==> src/rtl/hist_remap_output.sv <==
// hist_remap_output
//   Output side of the histogram-equalization ping-pong handshake. On a
//   rising output_start it walks every pixel of the selected bank. For each
//   pixel it reads the pixel value, looks up its CDF entry, and computes
//   ((cdf - cdf_min) * 255) / divisor with an 8-step restoring divider. It
//   streams each result out over valid/ready and pulses output_done at the
//   end of the frame.
//
// Ports
//   clock, reset          : system clock, asynchronous active-high reset
//   output_start          : level request, held until output_done is seen
//   output_base_offset    : bank select, sampled at start
//   Cdf_Min_Out, Divisor  : frame constants, sampled at start
//   output_done           : one-cycle frame-complete pulse
//   pix_rd/pix_addr       : pixel read strobe and {bank,index}; pix_data returns next cycle
//   cdf_rd/cdf_addr       : CDF read strobe and address; cdf_data returns next cycle
//   out_valid/out_ready   : result handshake
//   out_pixel/out_addr    : equalized value and its {bank,index}
module hist_remap_output #(
    parameter int unsigned NUM_PIXELS = 307200,
    parameter int unsigned IDX_W      = 19,
    parameter int unsigned CDF_W      = 20
) (
    input  logic             clock,
    input  logic             reset,
    input  logic             output_start,
    input  logic             output_base_offset,
    input  logic [CDF_W-1:0] Cdf_Min_Out,
    input  logic [CDF_W-1:0] Divisor,
    output logic             output_done,
    output logic             pix_rd,
    output logic [IDX_W:0]   pix_addr,
    input  logic [7:0]       pix_data,
    output logic             cdf_rd,
    output logic [7:0]       cdf_addr,
    input  logic [CDF_W-1:0] cdf_data,
    output logic             out_valid,
    input  logic             out_ready,
    output logic [7:0]       out_pixel,
    output logic [IDX_W:0]   out_addr
);

    localparam int unsigned      NUM_W    = CDF_W + 8;
    localparam logic [IDX_W-1:0] LAST_IDX = IDX_W'(NUM_PIXELS - 1);

    typedef enum logic [2:0] {
        S_IDLE, S_PIX_REQ, S_CDF_REQ, S_CALC, S_DIV, S_OUT, S_DONE, S_REARM
    } state_t;

    state_t             state_q, state_d;
    logic               bank_q, bank_d;
    logic [CDF_W-1:0]   cmin_q, cmin_d;
    logic [CDF_W-1:0]   div_q, div_d;
    logic [IDX_W-1:0]   idx_q, idx_d;
    logic [NUM_W-1:0]   rem_q, rem_d;
    logic [NUM_W-1:0]   dsh_q, dsh_d;
    logic [7:0]         quot_q, quot_d;
    logic [2:0]         step_q, step_d;

    logic [CDF_W-1:0]   diff;
    logic [NUM_W-1:0]   num;

    // CDF entries at or below cdf_min clamp to zero instead of underflowing.
    assign diff = (cdf_data > cmin_q) ? (cdf_data - cmin_q) : '0;
    // diff * 255 as a shift and a subtract.
    assign num  = {diff, 8'h00} - {8'h00, diff};

    always_ff @(posedge clock or posedge reset) begin
        if (reset) begin
            state_q <= S_IDLE;
            bank_q  <= 1'b0;
            cmin_q  <= '0;
            div_q   <= '0;
            idx_q   <= '0;
            rem_q   <= '0;
            dsh_q   <= '0;
            quot_q  <= '0;
            step_q  <= '0;
        end else begin
            state_q <= state_d;
            bank_q  <= bank_d;
            cmin_q  <= cmin_d;
            div_q   <= div_d;
            idx_q   <= idx_d;
            rem_q   <= rem_d;
            dsh_q   <= dsh_d;
            quot_q  <= quot_d;
            step_q  <= step_d;
        end
    end

    always_comb begin
        state_d     = state_q;
        bank_d      = bank_q;
        cmin_d      = cmin_q;
        div_d       = div_q;
        idx_d       = idx_q;
        rem_d       = rem_q;
        dsh_d       = dsh_q;
        quot_d      = quot_q;
        step_d      = step_q;
        output_done = 1'b0;
        pix_rd      = 1'b0;
        cdf_rd      = 1'b0;
        cdf_addr    = '0;
        out_valid   = 1'b0;

        case (state_q)
            S_IDLE: begin
                if (output_start) begin
                    bank_d  = output_base_offset;
                    cmin_d  = Cdf_Min_Out;
                    div_d   = Divisor;
                    idx_d   = '0;
                    state_d = S_PIX_REQ;
                end
            end
            S_PIX_REQ: begin
                pix_rd  = 1'b1;
                state_d = S_CDF_REQ;
            end
            S_CDF_REQ: begin
                cdf_rd   = 1'b1;
                cdf_addr = pix_data;
                state_d  = S_CALC;
            end
            S_CALC: begin
                rem_d  = num;
                // The divisor starts aligned with quotient bit 7 and shifts right
                // one place per step.
                dsh_d  = {1'b0, div_q, 7'b0};
                step_d = '0;
                quot_d = '0;
                if (div_q == '0) begin
                    quot_d  = (diff != '0) ? 8'hFF : 8'h00;
                    state_d = S_OUT;
                end else begin
                    state_d = S_DIV;
                end
            end
            S_DIV: begin
                if (rem_q >= dsh_q) begin
                    rem_d  = rem_q - dsh_q;
                    quot_d = {quot_q[6:0], 1'b1};
                end else begin
                    quot_d = {quot_q[6:0], 1'b0};
                end
                dsh_d  = dsh_q >> 1;
                step_d = step_q + 3'd1;
                if (step_q == 3'd7) begin
                    state_d = S_OUT;
                end
            end
            S_OUT: begin
                out_valid = 1'b1;
                if (out_ready) begin
                    if (idx_q == LAST_IDX) begin
                        state_d = S_DONE;
                    end else begin
                        idx_d   = idx_q + IDX_W'(1);
                        state_d = S_PIX_REQ;
                    end
                end
            end
            S_DONE: begin
                output_done = 1'b1;
                state_d     = S_REARM;
            end
            S_REARM: begin
                // The request must drop before another frame may start.
                if (!output_start) begin
                    state_d = S_IDLE;
                end
            end
            default: state_d = S_IDLE;
        endcase
    end

    assign pix_addr  = {bank_q, idx_q};
    assign out_addr  = {bank_q, idx_q};
    assign out_pixel = quot_q;

endmodule
==> config.mk <==
export PLATFORM = ihp-sg13g2
export DESIGN_NAME = hist_remap_output
export DESIGN_NICKNAME = d
export VERILOG_FILES = /design/src/rtl/hist_remap_output.sv
export SDC_FILE = /design/constraint.sdc
export NUM_CORES = 1
export LEC_CHECK = 0
export BUFFER_PORTS_ARGS = -buffer_cell sg13g2_buf_1
export CAP_MARGIN = 10
export CORE_MARGIN = 25
export CORE_UTILIZATION = 31
export CTS_CLUSTER_SIZE = 5
export DETAILED_ROUTE_END_ITERATION = 10
export GPL_ROUTABILITY_DRIVEN = 0
export GPL_TIMING_DRIVEN = 0
export PLACE_DENSITY = 0.54
export SLEW_MARGIN = 20
export SYNTH_ARGS = -nofsm -noshare
export SYNTH_HDL_FRONTEND = slang
export SYNTH_SLANG_ARGS = --single-unit
==> constraint.sdc <==
create_clock -name clock -period 3 [get_ports clock]
set_input_delay 0.3 -clock clock [delete_from_list [all_inputs] [get_ports clock]]
set_output_delay 0.3 -clock clock [all_outputs]
set_load 0.03 [all_outputs]
==> qor.csv, run 1 <==
stage,metric,value,unit
clocking,cts-root-buf,buf_8,
status,violations,max-fanout violations,
cells_and_area,final_cell_mix,"buf_1 (388), o21ai_1 (167), nand2_1 (148)",
sta,relSlewSlack,0.838,
sta,setup_viol,0,
cells_and_area,nFillCells,4075,
worst_setup_path,path_class,flop to flop,
die,coreArea,62700,sq um
sta,fmaxAchievable,338,MHz
worst_setup_path,arrival,3.20,ns
clocking,clock_latency,0.38,ns
worst_setup_path,max_stage_delay,0.26,ns
clocking,hold_buffers,0,
worst_setup_path,reg2regPathDepth,23,
global_route,grt_use_total,0.0775,
hold_path,holdPathStages,2,
cells_and_area,seqCellArea,6330,sq um
global_route,grt-ovfl-total,0,
hold_path,min_to,cmin_q[10],
routing,vias_per_cell,6.43,
sta,post-route-min-period,2.96,ns
routing,dr.pass1.iters,4,
synth,syn-num-nets,1584,
global_route,antenna_found_initial,0,
cells_and_area,multi_input_area,12100,sq um
routing,dr.first_iter.drc_count,663,
routing,drc,0,
synth,syn_avg_cell_area,13.1,sq um
clocking,clock_sinks,129,
die,n_tap_cell,0,
synth,synth_area_leaders,"dfrbpq_1 (32%), o21ai_1 (7.7%), nand2_1 (5.7%)",
cells_and_area,antennaDiodeCount,0,
synth,synth_top_area_frac,0.320,
synth,synth_area,19700,sq um
sta,fin_skew,0.0102,ns
die,fp-row-count,66,
synth,synthCells,1511,
sta,rsz0062_at_grt,true,
cells_and_area,drive_above_1_share,0.0946,
synth,synth.distinct_cells,35,
synth,ys_ff_latch,129,
cells_and_area,nets,1946,
routing,wl_per_cell,29.3,um
clocking,cts_tree,built,
routing,totalWireLength,54900,um
sta,tightest_slew,0.405,ns
cells_and_area,fin_util,0.384,
synth,synth_largest_area_cell,dfrbpq_1,
placed_design,io_buffers,124,
die,fp.dieW,302,um
cells_and_area,final_common_cell,buf_1,
sta,fin_crit_sh,0.985,
worst_setup_path,critPathMaxFanout,6,
clocking,clk_pin_slew_worst_paths,0.03,ns
synth,synth_warnings,1,
clocking,cts_buffer_depth,3,
worst_setup_path,end_kind,flop,
cells_and_area,area_growth,22.1,%
hold_path,min_path_type,input pin to flop,
clocking,htree_num_levels,5,
routing,via_count,12000,
routing,ant_nets,0,
worst_setup_path,critPathSlowestCell,nor4_2,
flow_run,max-cap-violations,0,
sta,drv_slew,0,
sta,drv_fanout,1,
placed_design,hpwl,42800,um
status,status,"finished, violations left",
worst_setup_path,crit_family,buffers and inverters,
die,die_height,302,um
global_route,grt_first_pass_wirelength,81800,um
clocking,cts_buffers,49,
die,dieArea,91400,sq um
global_route,grt_max_degree,17,
worst_setup_path,critPathRequiredTime,3.24,ns
die,start_util,0.315,
worst_setup_path,reg2reg_from,cmin_q[0],
worst_setup_path,r2r_end,rem_q[25],
worst_setup_path,crit_chain,"nand2b_1, buf_8, a21o_1, a221oi_1, buf_2, buf_1, a21oi_2, buf_1, a221oi_1, buf_1, or3_1, buf_2, a21oi_2, nor4_2, nand3_1, buf_2, buf_1, nand3_1, nand4_1, o21ai_1, buf_2, a221oi_1, o21ai_1",
hold_path,hp-start,Cdf_Min_Out[10],
worst_setup_path,cp_num_buf_inv,9,
die,io_pins,133,
worst_setup_path,ff2ff_setup_slack,0.04,ns
sta,hold_violations,0,
global_route,grt_pass1_vias,11900,
worst_setup_path,critPathLaunchType,flop,
synth,yosysSeqAreaShare,0.320,
## worst max path at each step
stage / from / end / slack [ns] / cells after the start
6_report: cmin_q[0] / rem_q[25] / 0.04 / 23
3_3_place_gp: reset / dsh_q[0] / -0.96 / 2
4_1_cts: cmin_q[8] / rem_q[21] / 0.008 / 22
5_1_grt: cmin_q[0] / rem_q[25] / -0.21 / 24
3_5_place_dp: cdf_data[9] / rem_q[12] / -1.03 / 24
2_1_floorplan: cdf_data[1] / rem_q[21] / 0.28 / 18
## routing by layer
layer | track usage | routed length [um] | up-vias | part of all wire
Metal4 | 0.00227 | 2520 | 0 | 0.046
Metal3 | 0.133 | 25700 | 382 | 0.47
Metal5 | 0 | 0 | - | 0
Metal2 | 0.179 | 26700 | 5592 | 0.49
Metal1 | - | - | 6060 | -
## synthesized netlist by cell type
cell type,instances
o21ai_1,167
a21o_1,45
buf_8,2
buf_2,15
a22oi_1,45
nor2_2,2
nand2b_2,1
inv_1,59
nand2_1,156
buf_4,9
a221oi_1,45
or2_1,14
nor4_2,3
or4_1,4
and3_1,15
mux2_1,52
xor2_1,22
and4_1,7
and2_1,54
or3_1,9
a21oi_1,98
and3_2,1
nand2b_1,54
nor2_1,122
dfrbpq_1,129
xnor2_1,53
nor3_2,1
nand3_1,47
nand3b_1,21
buf_1,126
a21oi_2,4
nor2b_1,41
nor4_1,18
nor3_1,40
nand4_1,30
## cell families (layout without fill, tap and decap cells)
kind of cell | after synthesis | in the layout | synth area share
AND/OR/NAND/NOR | 640 | 640 | 0.287
AO/OA/AOI/OAI | 404 | 404 | 0.211
buffers and inverters | 211 | 572 | 0.0785
flip-flops | 129 | 129 | 0.320
XOR/XNOR | 75 | 75 | 0.0551
multiplexers | 52 | 52 | 0.0478
## through the flow
stage	std cells	hold slack [ns]	area, sq um	setup slack [ns]	TNS (ns)
2_1_floorplan	1511	0.271	19700	0.278	0
3_3_place_gp	1635	0.290	20600	-0.961	-121.25
3_5_place_dp	1711	0.302	21200	-1.03	-23.07
5_1_grt	1872	0.0575	24100	-0.213	-2.13
4_1_cts	1818	0.0690	23300	0.00848	0
6_report	1872	0.108	24100	0.0447	0
## worst register-to-register path, delay by kind of cell, from the launching register on
family,cells,stage delay [ns]
flops,1,0.19
simple gates,6,0.72
compound gates,8,0.95
buf+inv,9,0.97
## sequential cells by signal, summed over array words and instances, names as in the netlist
name and count:
rem_q 28, dsh_q 27, cmin_q 20, div_q 20, idx_q 19, out_pixel 8
state_q 3, step_q 3, bank_q 1
## final cells by class
type,instances,area share
Clock buffer,49,0.0624
Timing Repair Buffer,322,0.111
Clock inverter,1,0.000226
Buffer,141,0.0498
Inverter,59,0.0133
Multi-Input combinational cell,1171,0.501
Sequential cell,129,0.263
## timing repair
action	in CTS	in global routing
endpoints found under the setup margin	34	35
gates resized for setup	42	67
pin swaps	41	72
setup buffers	61	67
Power of run 1 is left out: the tool's default activity adds up to more than one toggle a clock period on the data nets, which glitch-free logic cannot reach.
==> run 2: changes to the inputs <==
==> config.mk (replaced) <==
export PLATFORM = ihp-sg13g2
export DESIGN_NAME = hist_remap_output
export DESIGN_NICKNAME = d
export VERILOG_FILES = /design/src/rtl/hist_remap_output.sv
export SDC_FILE = /design/constraint.sdc
export NUM_CORES = 1
export LEC_CHECK = 0
export CAP_MARGIN = 10
export CORE_MARGIN = 25
export CORE_UTILIZATION = 31
export CTS_CLUSTER_SIZE = 5
export DETAILED_ROUTE_END_ITERATION = 10
export DONT_BUFFER_PORTS = 1
export GPL_ROUTABILITY_DRIVEN = 0
export GPL_TIMING_DRIVEN = 0
export PLACE_DENSITY = 0.52
export SYNTH_ARGS = -nofsm -noshare
export SYNTH_HDL_FRONTEND = slang
export SYNTH_SLANG_ARGS = --single-unit
==> run 2 against run 1 <==
  * The flow still finishes with violations (max-fanout violations)
  * Register-to-register slack got worse by 0.02 ns
  * First-iteration DRC count increased by 13%
  * Cell count decreased by 3.3%
  * Cell area decreased by 1.0%
  * Non-clock buffer count decreased by 61
  * Clock-buffer cell count unchanged
  * Via count decreased by 1.5%
  * Worst hold slack got worse by 0.056 ns
  * Worst setup slack got worse by 0.017 ns
  * Global-route usage about the same
==> qor.csv, run 2 (synthesized netlist as in run 1, its figures left out) <==
stage,metric,value,unit,change
status,status,"finished, violations left",,unchanged
status,violations,max-fanout violations,,unchanged
die,coreArea,62700,sq um,unchanged
global_route,metal4_usage,0.00307,,was 0.00227
worst_setup_path,critPathRequiredTime,3.27,ns,was 3.24 ns
sta,fmaxAchievable,336,MHz,was 338 MHz
worst_setup_path,cp_num_buf_inv,13,,was 9
routing,drc,0,,unchanged
sta,fin_skew,0.0299,ns,was 0.0102 ns
die,start_util,0.315,,unchanged
global_route,antenna_found_initial,0,,unchanged
worst_setup_path,critPathMaxFanout,8,,was 6
cells_and_area,nets,1885,,was 1946
clocking,cts-root-buf,buf_8,,unchanged
cells_and_area,top_regs,"rem_q (28), dsh_q (27)",,unchanged
routing,wl_per_cell,30.8,um,was 29.3 um
sta,relSlewSlack,0.658,,was 0.838
global_route,grt_first_pass_wirelength,81600,um,was 81800 um
sta,tightest_slew,0.857,ns,was 0.405 ns
global_route,use_metal3,0.131,,was 0.133
worst_setup_path,crit_top_cell,buf_1,,
worst_setup_path,end_kind,flop,,unchanged
cells_and_area,area_growth,20.8,%,was 22.1%
sta,drv_slew,0,,unchanged
routing,dr.pass1.iters,5,,was 4
cells_and_area,final_cells,1811,,was 1872
placed_design,hpwl,42700,um,was 42800 um
die,dieArea,91400,sq um,unchanged
global_route,top_usage_layer,Metal2,,unchanged
routing,totalWireLength,55700,um,was 54900 um
worst_setup_path,path_class,flop to flop,,unchanged
routing,ant_nets,0,,unchanged
die,n_tap_cell,0,,unchanged
placed_design,dpl.cell_count,1587,,was 1711
sta,fin_crit_sh,0.991,,was 0.985
hold_path,min_path_type,input pin to flop,,unchanged
worst_setup_path,max_stage_delay,0.19,ns,was 0.26 ns
sta,hold_violations,0,,unchanged
die,fp-row-count,66,,unchanged
cells_and_area,final_common_cell,buf_1,,unchanged
die,io_pins,133,,unchanged
worst_setup_path,arrival,3.24,ns,was 3.20 ns
routing,vias_per_cell,6.55,,was 6.43
worst_setup_path,critPathLaunchType,flop,,unchanged
routing,via_count,11900,,was 12000
clocking,htree_num_levels,5,,unchanged
sta,setup_viol,0,,unchanged
placed_design,io_buffers,0,,was 124
cells_and_area,antennaDiodeCount,0,,unchanged
sta,rsz0062_at_grt,true,,unchanged
global_route,grt_pass1_vias,11500,,was 11900
cells_and_area,final_cell_mix,"buf_1 (298), o21ai_1 (167), nand2_1 (149)",,"was buf_1 (388), o21ai_1 (167), nand2_1 (148)"
sta,post-route-min-period,2.97,ns,was 2.96 ns
global_route,grt_use_total,0.0779,,was 0.0775
clocking,cts_buffer_depth,3,,unchanged
cells_and_area,drive_above_1_share,0.105,,was 0.0946
global_route,grt-ovfl-total,0,,unchanged
clocking,clk_pin_slew_worst_paths,0.03,ns,about the same
worst_setup_path,crit_family,buffers and inverters,,unchanged
clocking,clock_sinks,129,,unchanged
clocking,cts_tree,built,,unchanged
worst_setup_path,critPathSlowestCell,dfrbpq_2,,was nor4_2
sta,drv_fanout,1,,unchanged
die,die_height,302,um,unchanged
routing,dr.first_iter.drc_count,748,,was 663
cells_and_area,largest_register,rem_q,,unchanged
cells_and_area,largest_reg_flops,28,,unchanged
global_route,grtUsagemetal2,0.183,,was 0.179
clocking,cts_buffers,49,,unchanged
flow_run,max-cap-violations,0,,unchanged
clocking,clock_latency,0.40,ns,was 0.38 ns
global_route,grt_max_degree,17,,unchanged
die,fp.dieW,302,um,unchanged
==> run 2: cell types whose count changed in the layout (fill, tap and decap cells not counted), moves of 2 or more <==
cell | before | now
buf_8 | 45 | 43
dfrbpq_2 | 5 | 10
buf_4 | 18 | 16
dfrbpq_1 | 124 | 119
buf_2 | 42 | 53
buf_1 | 388 | 298
dlygate4sd3_1 | 0 | 22
nor3_2 | 3 | 5
nor3_1 | 38 | 36
==> run 2: final cells by class <==
cell class              instances  area (sq um)
plain buffers                 143          1240
clock buffers                  49          1500
clock inverters                 1          5.44
fillers                      4061         38900
inverters                      59           321
multi-input cells            1171         12100
flip-flops and latches        129          6340
repair buffers                259          2370
==> run 2: layer usage <==
metal,part of all wire,routed length [um]
Metal5,0.00075,42
Metal4,0.042,2340
Metal3,0.45,25300
Metal2,0.50,28000
==> run 2: stage by stage <==
stage	setup TNS, ns	hold WS, ns	util	instance area (sq um)	setup slack, ns
floorplan	0	0.271	-	19700	0.278
global placement	-117.23	0.293	0.315	19700	-0.910
detailed placement	-20.41	0.298	0.324	20300	-0.893
CTS	0	0.0000475	0.362	22700	0.0108
global route	-1.23	0.0194	0.380	23900	-0.152
finish	0	0.0526	0.380	23900	0.0280
==> run 2: what timing repair did <==
action	in CTS	in global routing
pin swaps	51	84
endpoints found under the hold margin	1	21
setup buffers	90	83
gates resized for setup	52	61
setup endpoints to repair	36	38
hold buffers	1	21
==> run 2: worst register-to-register path: cells and delay by family (launching register included) <==
kind,cells,stage delay [ns]
AOI/OAI and AO/OA,8,0.86
and+or+nand+nor,4,0.31
buffers and inverters,13,1.23
DFF,1,0.19
xor gates and xnor gates,2,0.28
==> run 2: path summary, 6_finish.rpt <==
kind | startpoint | endpoint | slack [ns] | cells past startpoint
setup / recovery | cmin_q[8] | rem_q[25] | 0.03 | 27
hold / removal | Cdf_Min_Out[1] | cmin_q[1] | 0.05 | 1
setup reg to reg | cmin_q[8] | rem_q[25] | 0.03 | 27
hold reg to reg | step_q[1] | step_q[1] | 0.30 | 1
max in group asynchronous | reset | dsh_q[17] | 1.88 | 6
min in group asynchronous | reset | rem_q[11] | 0.27 | 2
Power of run 2 is left out for the same reason.
==> run 3: changes to the inputs <==
--- a/config.mk
+++ b/config.mk
@@ -13,7 +13,6 @@
 export DONT_BUFFER_PORTS = 1
 export GPL_ROUTABILITY_DRIVEN = 0
 export GPL_TIMING_DRIVEN = 0
-export PLACE_DENSITY = 0.52
 export SYNTH_ARGS = -nofsm -noshare
 export SYNTH_HDL_FRONTEND = slang
 export SYNTH_SLANG_ARGS = --single-unit
==> run 3 against run 2 <==
  * Via count up 0.76%
  * Non-clock buffer count down 43
  * Critical path type unchanged
  * Critical endpoint is now rem_q[21]
  * Critical path depth down 6
  * Global-route usage down 0.39 points
  * Register-to-register slack worse by 0.07 ns
  * Core utilization down 0.78 points
  * Worst hold slack worse by 0.0060 ns
  * The flow finishes with violations (max-fanout violations, negative setup slack)
  * First-iteration DRC count up 2.5%
  * Largest cell class unchanged
  * Cell count down 2.4%
==> qor.csv, run 3 (synthesized netlist as in run 1, its figures left out) <==
stage,metric,value,unit,change
cells_and_area,final_cell_mix,"buf_1 (273), o21ai_1 (167), nand2_1 (152)",,"was buf_1 (298), o21ai_1 (167), nand2_1 (149)"
clocking,cts_buffer_depth,3,,unchanged
cells_and_area,top_regs,"rem_q (28), dsh_q (27)",,unchanged
placed_design,hpwl,41100,um,was 42700 um
worst_setup_path,end_kind,flop,,unchanged
cells_and_area,nets,1842,,was 1885
worst_setup_path,crit_chain,"nand2b_1, buf_8, a21o_1, a221oi_1, buf_2, nand3_1, buf_4, a221oi_1, buf_4, buf_16, buf_16, buf_16, nand3b_1, nand4_1, o21ai_1, a221oi_1, a21o_1, a221oi_1, a21oi_2, o21ai_1, a21o_1",,
die,coreArea,62700,sq um,unchanged
global_route,grt_use_total,0.0740,,was 0.0779
worst_setup_path,critPathRequiredTime,3.26,ns,was 3.27 ns
global_route,grt-ovfl-total,0,,unchanged
routing,dr.pass1.iters,5,,unchanged
placed_design,dpl_worst_slack,-0.676,ns,was -0.893 ns
clocking,clock_sinks,129,,unchanged
worst_setup_path,arrival,3.30,ns,was 3.24 ns
die,fp.dieW,302,um,unchanged
sta,hold_ws,0.0466,ns,was 0.0526 ns
die,start_util,0.315,,unchanged
routing,totalWireLength,53800,um,was 55700 um
hold_path,hp-start,Cdf_Min_Out[10],,was Cdf_Min_Out[1]
worst_setup_path,max_stage_delay,0.25,ns,was 0.19 ns
sta,fmaxAchievable,329,MHz,was 336 MHz
clocking,cts_tree,built,,unchanged
die,dieArea,91400,sq um,unchanged
worst_setup_path,critPathLaunchType,flop,,unchanged
sta,drv_slew,0,,unchanged
worst_setup_path,ff2ff_setup_slack,-0.04,ns,was 0.03 ns
hold_path,min_to,cmin_q[10],,was cmin_q[1]
sta,hold_violations,0,,unchanged
global_route,grt_first_pass_wirelength,78800,um,was 81600 um
cells_and_area,drive_above_1_share,0.0967,,was 0.105
global_route,antenna_found_initial,0,,unchanged
clocking,cts_buffers,49,,unchanged
sta,setup_viol,3,,was 0
cells_and_area,antennaDiodeCount,0,,unchanged
cells_and_area,seqCellArea,6330,sq um,was 6340 sq um
routing,vias_per_cell,6.76,,was 6.55
flow_run,max-cap-violations,0,,unchanged
routing,dr.first_iter.drc_count,767,,was 748
clocking,cts-root-buf,buf_8,,unchanged
sta,relSlewSlack,0.644,,was 0.658
cells_and_area,area_growth,18.4,%,was 20.8%
clocking,clk_pin_slew_worst_paths,0.03,ns,about the same
die,io_pins,133,,unchanged
sta,drv_fanout,1,,unchanged
cells_and_area,nFillCells,4046,,was 4061
global_route,grt_pass1_vias,11400,,was 11500
sta,rsz0062_at_grt,true,,unchanged
hold_path,min_path_type,input pin to flop,,unchanged
placed_design,io_buffers,0,,unchanged
cells_and_area,final_common_cell,buf_1,,unchanged
worst_setup_path,critPathMaxFanout,7,,was 8
sta,fin_skew,0.0122,ns,was 0.0299 ns
routing,via_count,11900,,about the same
hold_path,holdPathStages,1,,unchanged
clocking,htree_num_levels,5,,unchanged
cells_and_area,largest_register,rem_q,,unchanged
die,fp-row-count,66,,unchanged
die,die_height,302,um,unchanged
worst_setup_path,crit_top_cell,a221oi_1,,was buf_1
worst_setup_path,path_class,flop to flop,,unchanged
routing,ant_nets,0,,unchanged
worst_setup_path,reg2regPathDepth,21,,was 27
routing,drc,0,,unchanged
die,n_tap_cell,0,,unchanged
worst_setup_path,r2r_end,rem_q[21],,was rem_q[25]
worst_setup_path,critPathSlowestCell,a221oi_1,,was dfrbpq_2
status,status,"finished, violations left",,unchanged
routing,wl_per_cell,30.4,um,was 30.8 um
status,violations,"max-fanout violations, negative setup slack",,was max-fanout violations
cells_and_area,largest_reg_flops,28,,unchanged
sta,post-route-min-period,3.04,ns,was 2.97 ns
cells_and_area,multi_input_area,12100,sq um,about the same
sta,fin_crit_sh,1.01,,was 0.991
sta,setup_slack,-0.0408,ns,was 0.0280 ns
clocking,clock_latency,0.38,ns,was 0.40 ns
worst_setup_path,reg2reg_from,cmin_q[0],,was cmin_q[8]
global_route,grt_max_degree,17,,unchanged
sta,tightest_slew,0.891,ns,was 0.857 ns
[run 3: cell types whose count changed in the layout (fill, tap and decap cells not counted), sizes merged]
cell / change
buf: -33
dlygate4sd3: -10
[run 3: worst max-delay path, delay by kind of cell, from the launching register on]
| kind | cells | cell delay (ns) |
|---|---|---|
| and+or+nand+nor | 4 | 0.44 |
| DFF | 1 | 0.19 |
| AOI/OAI and AO/OA | 10 | 1.59 |
| buffers and inverters | 7 | 0.72 |
[run 3: layout make-up]
type                    instances  share of cell area
multi-input cells            1171               0.516
plain buffers                 148              0.0540
clock buffers                  49              0.0644
repair buffers                211              0.0813
clock inverters                 1            0.000233
flip-flops and latches        129               0.271
inverters                      59              0.0137
[run 3: worst max path at each step]
stage / start / end / slack (ns)
6_report: cmin_q[0] / rem_q[21] / -0.04
4_1_cts: cmin_q[8] / rem_q[22] / 0.001
2_1_floorplan: cdf_data[1] / rem_q[21] / 0.28
5_1_grt: cmin_q[0] / rem_q[21] / -0.24
3_5_place_dp: cdf_data[8] / rem_q[12] / -0.68
3_3_place_gp: reset / rem_q[5] / -0.78
[run 3: metrics by stage]
stage / setup TNS, ns / util / area (sq um) / instances
finish: -0.0808 / 0.372 / 23400 / 1768
global route: -2.17 / 0.372 / 23400 / 1768
CTS: 0 / 0.356 / 22400 / 1686
detailed placement: -14.67 / 0.323 / 20300 / 1585
global placement: -95.25 / 0.315 / 19700 / 1511
floorplan: 0 / - / 19700 / 1511
[run 3: what timing repair did]
action | CTS | global route
resized for setup | 30 | 65
pin swaps | 28 | 80
hold endpoints to repair | 9 | 3
hold buffers | 9 | 3
setup buffers | 43 | 83
setup endpoints to repair | 37 | 38
[run 3: layer usage]
layer | track usage | vias up | wire length (um)
Metal1 | - | 5852 | -
Metal2 | 0.169 | 5562 | 25000
Metal3 | 0.129 | 509 | 25700
Metal4 | 0.00198 | 21 | 2980
Metal5 | 0 | - | 151
Power of run 3 is left out for the same reason.
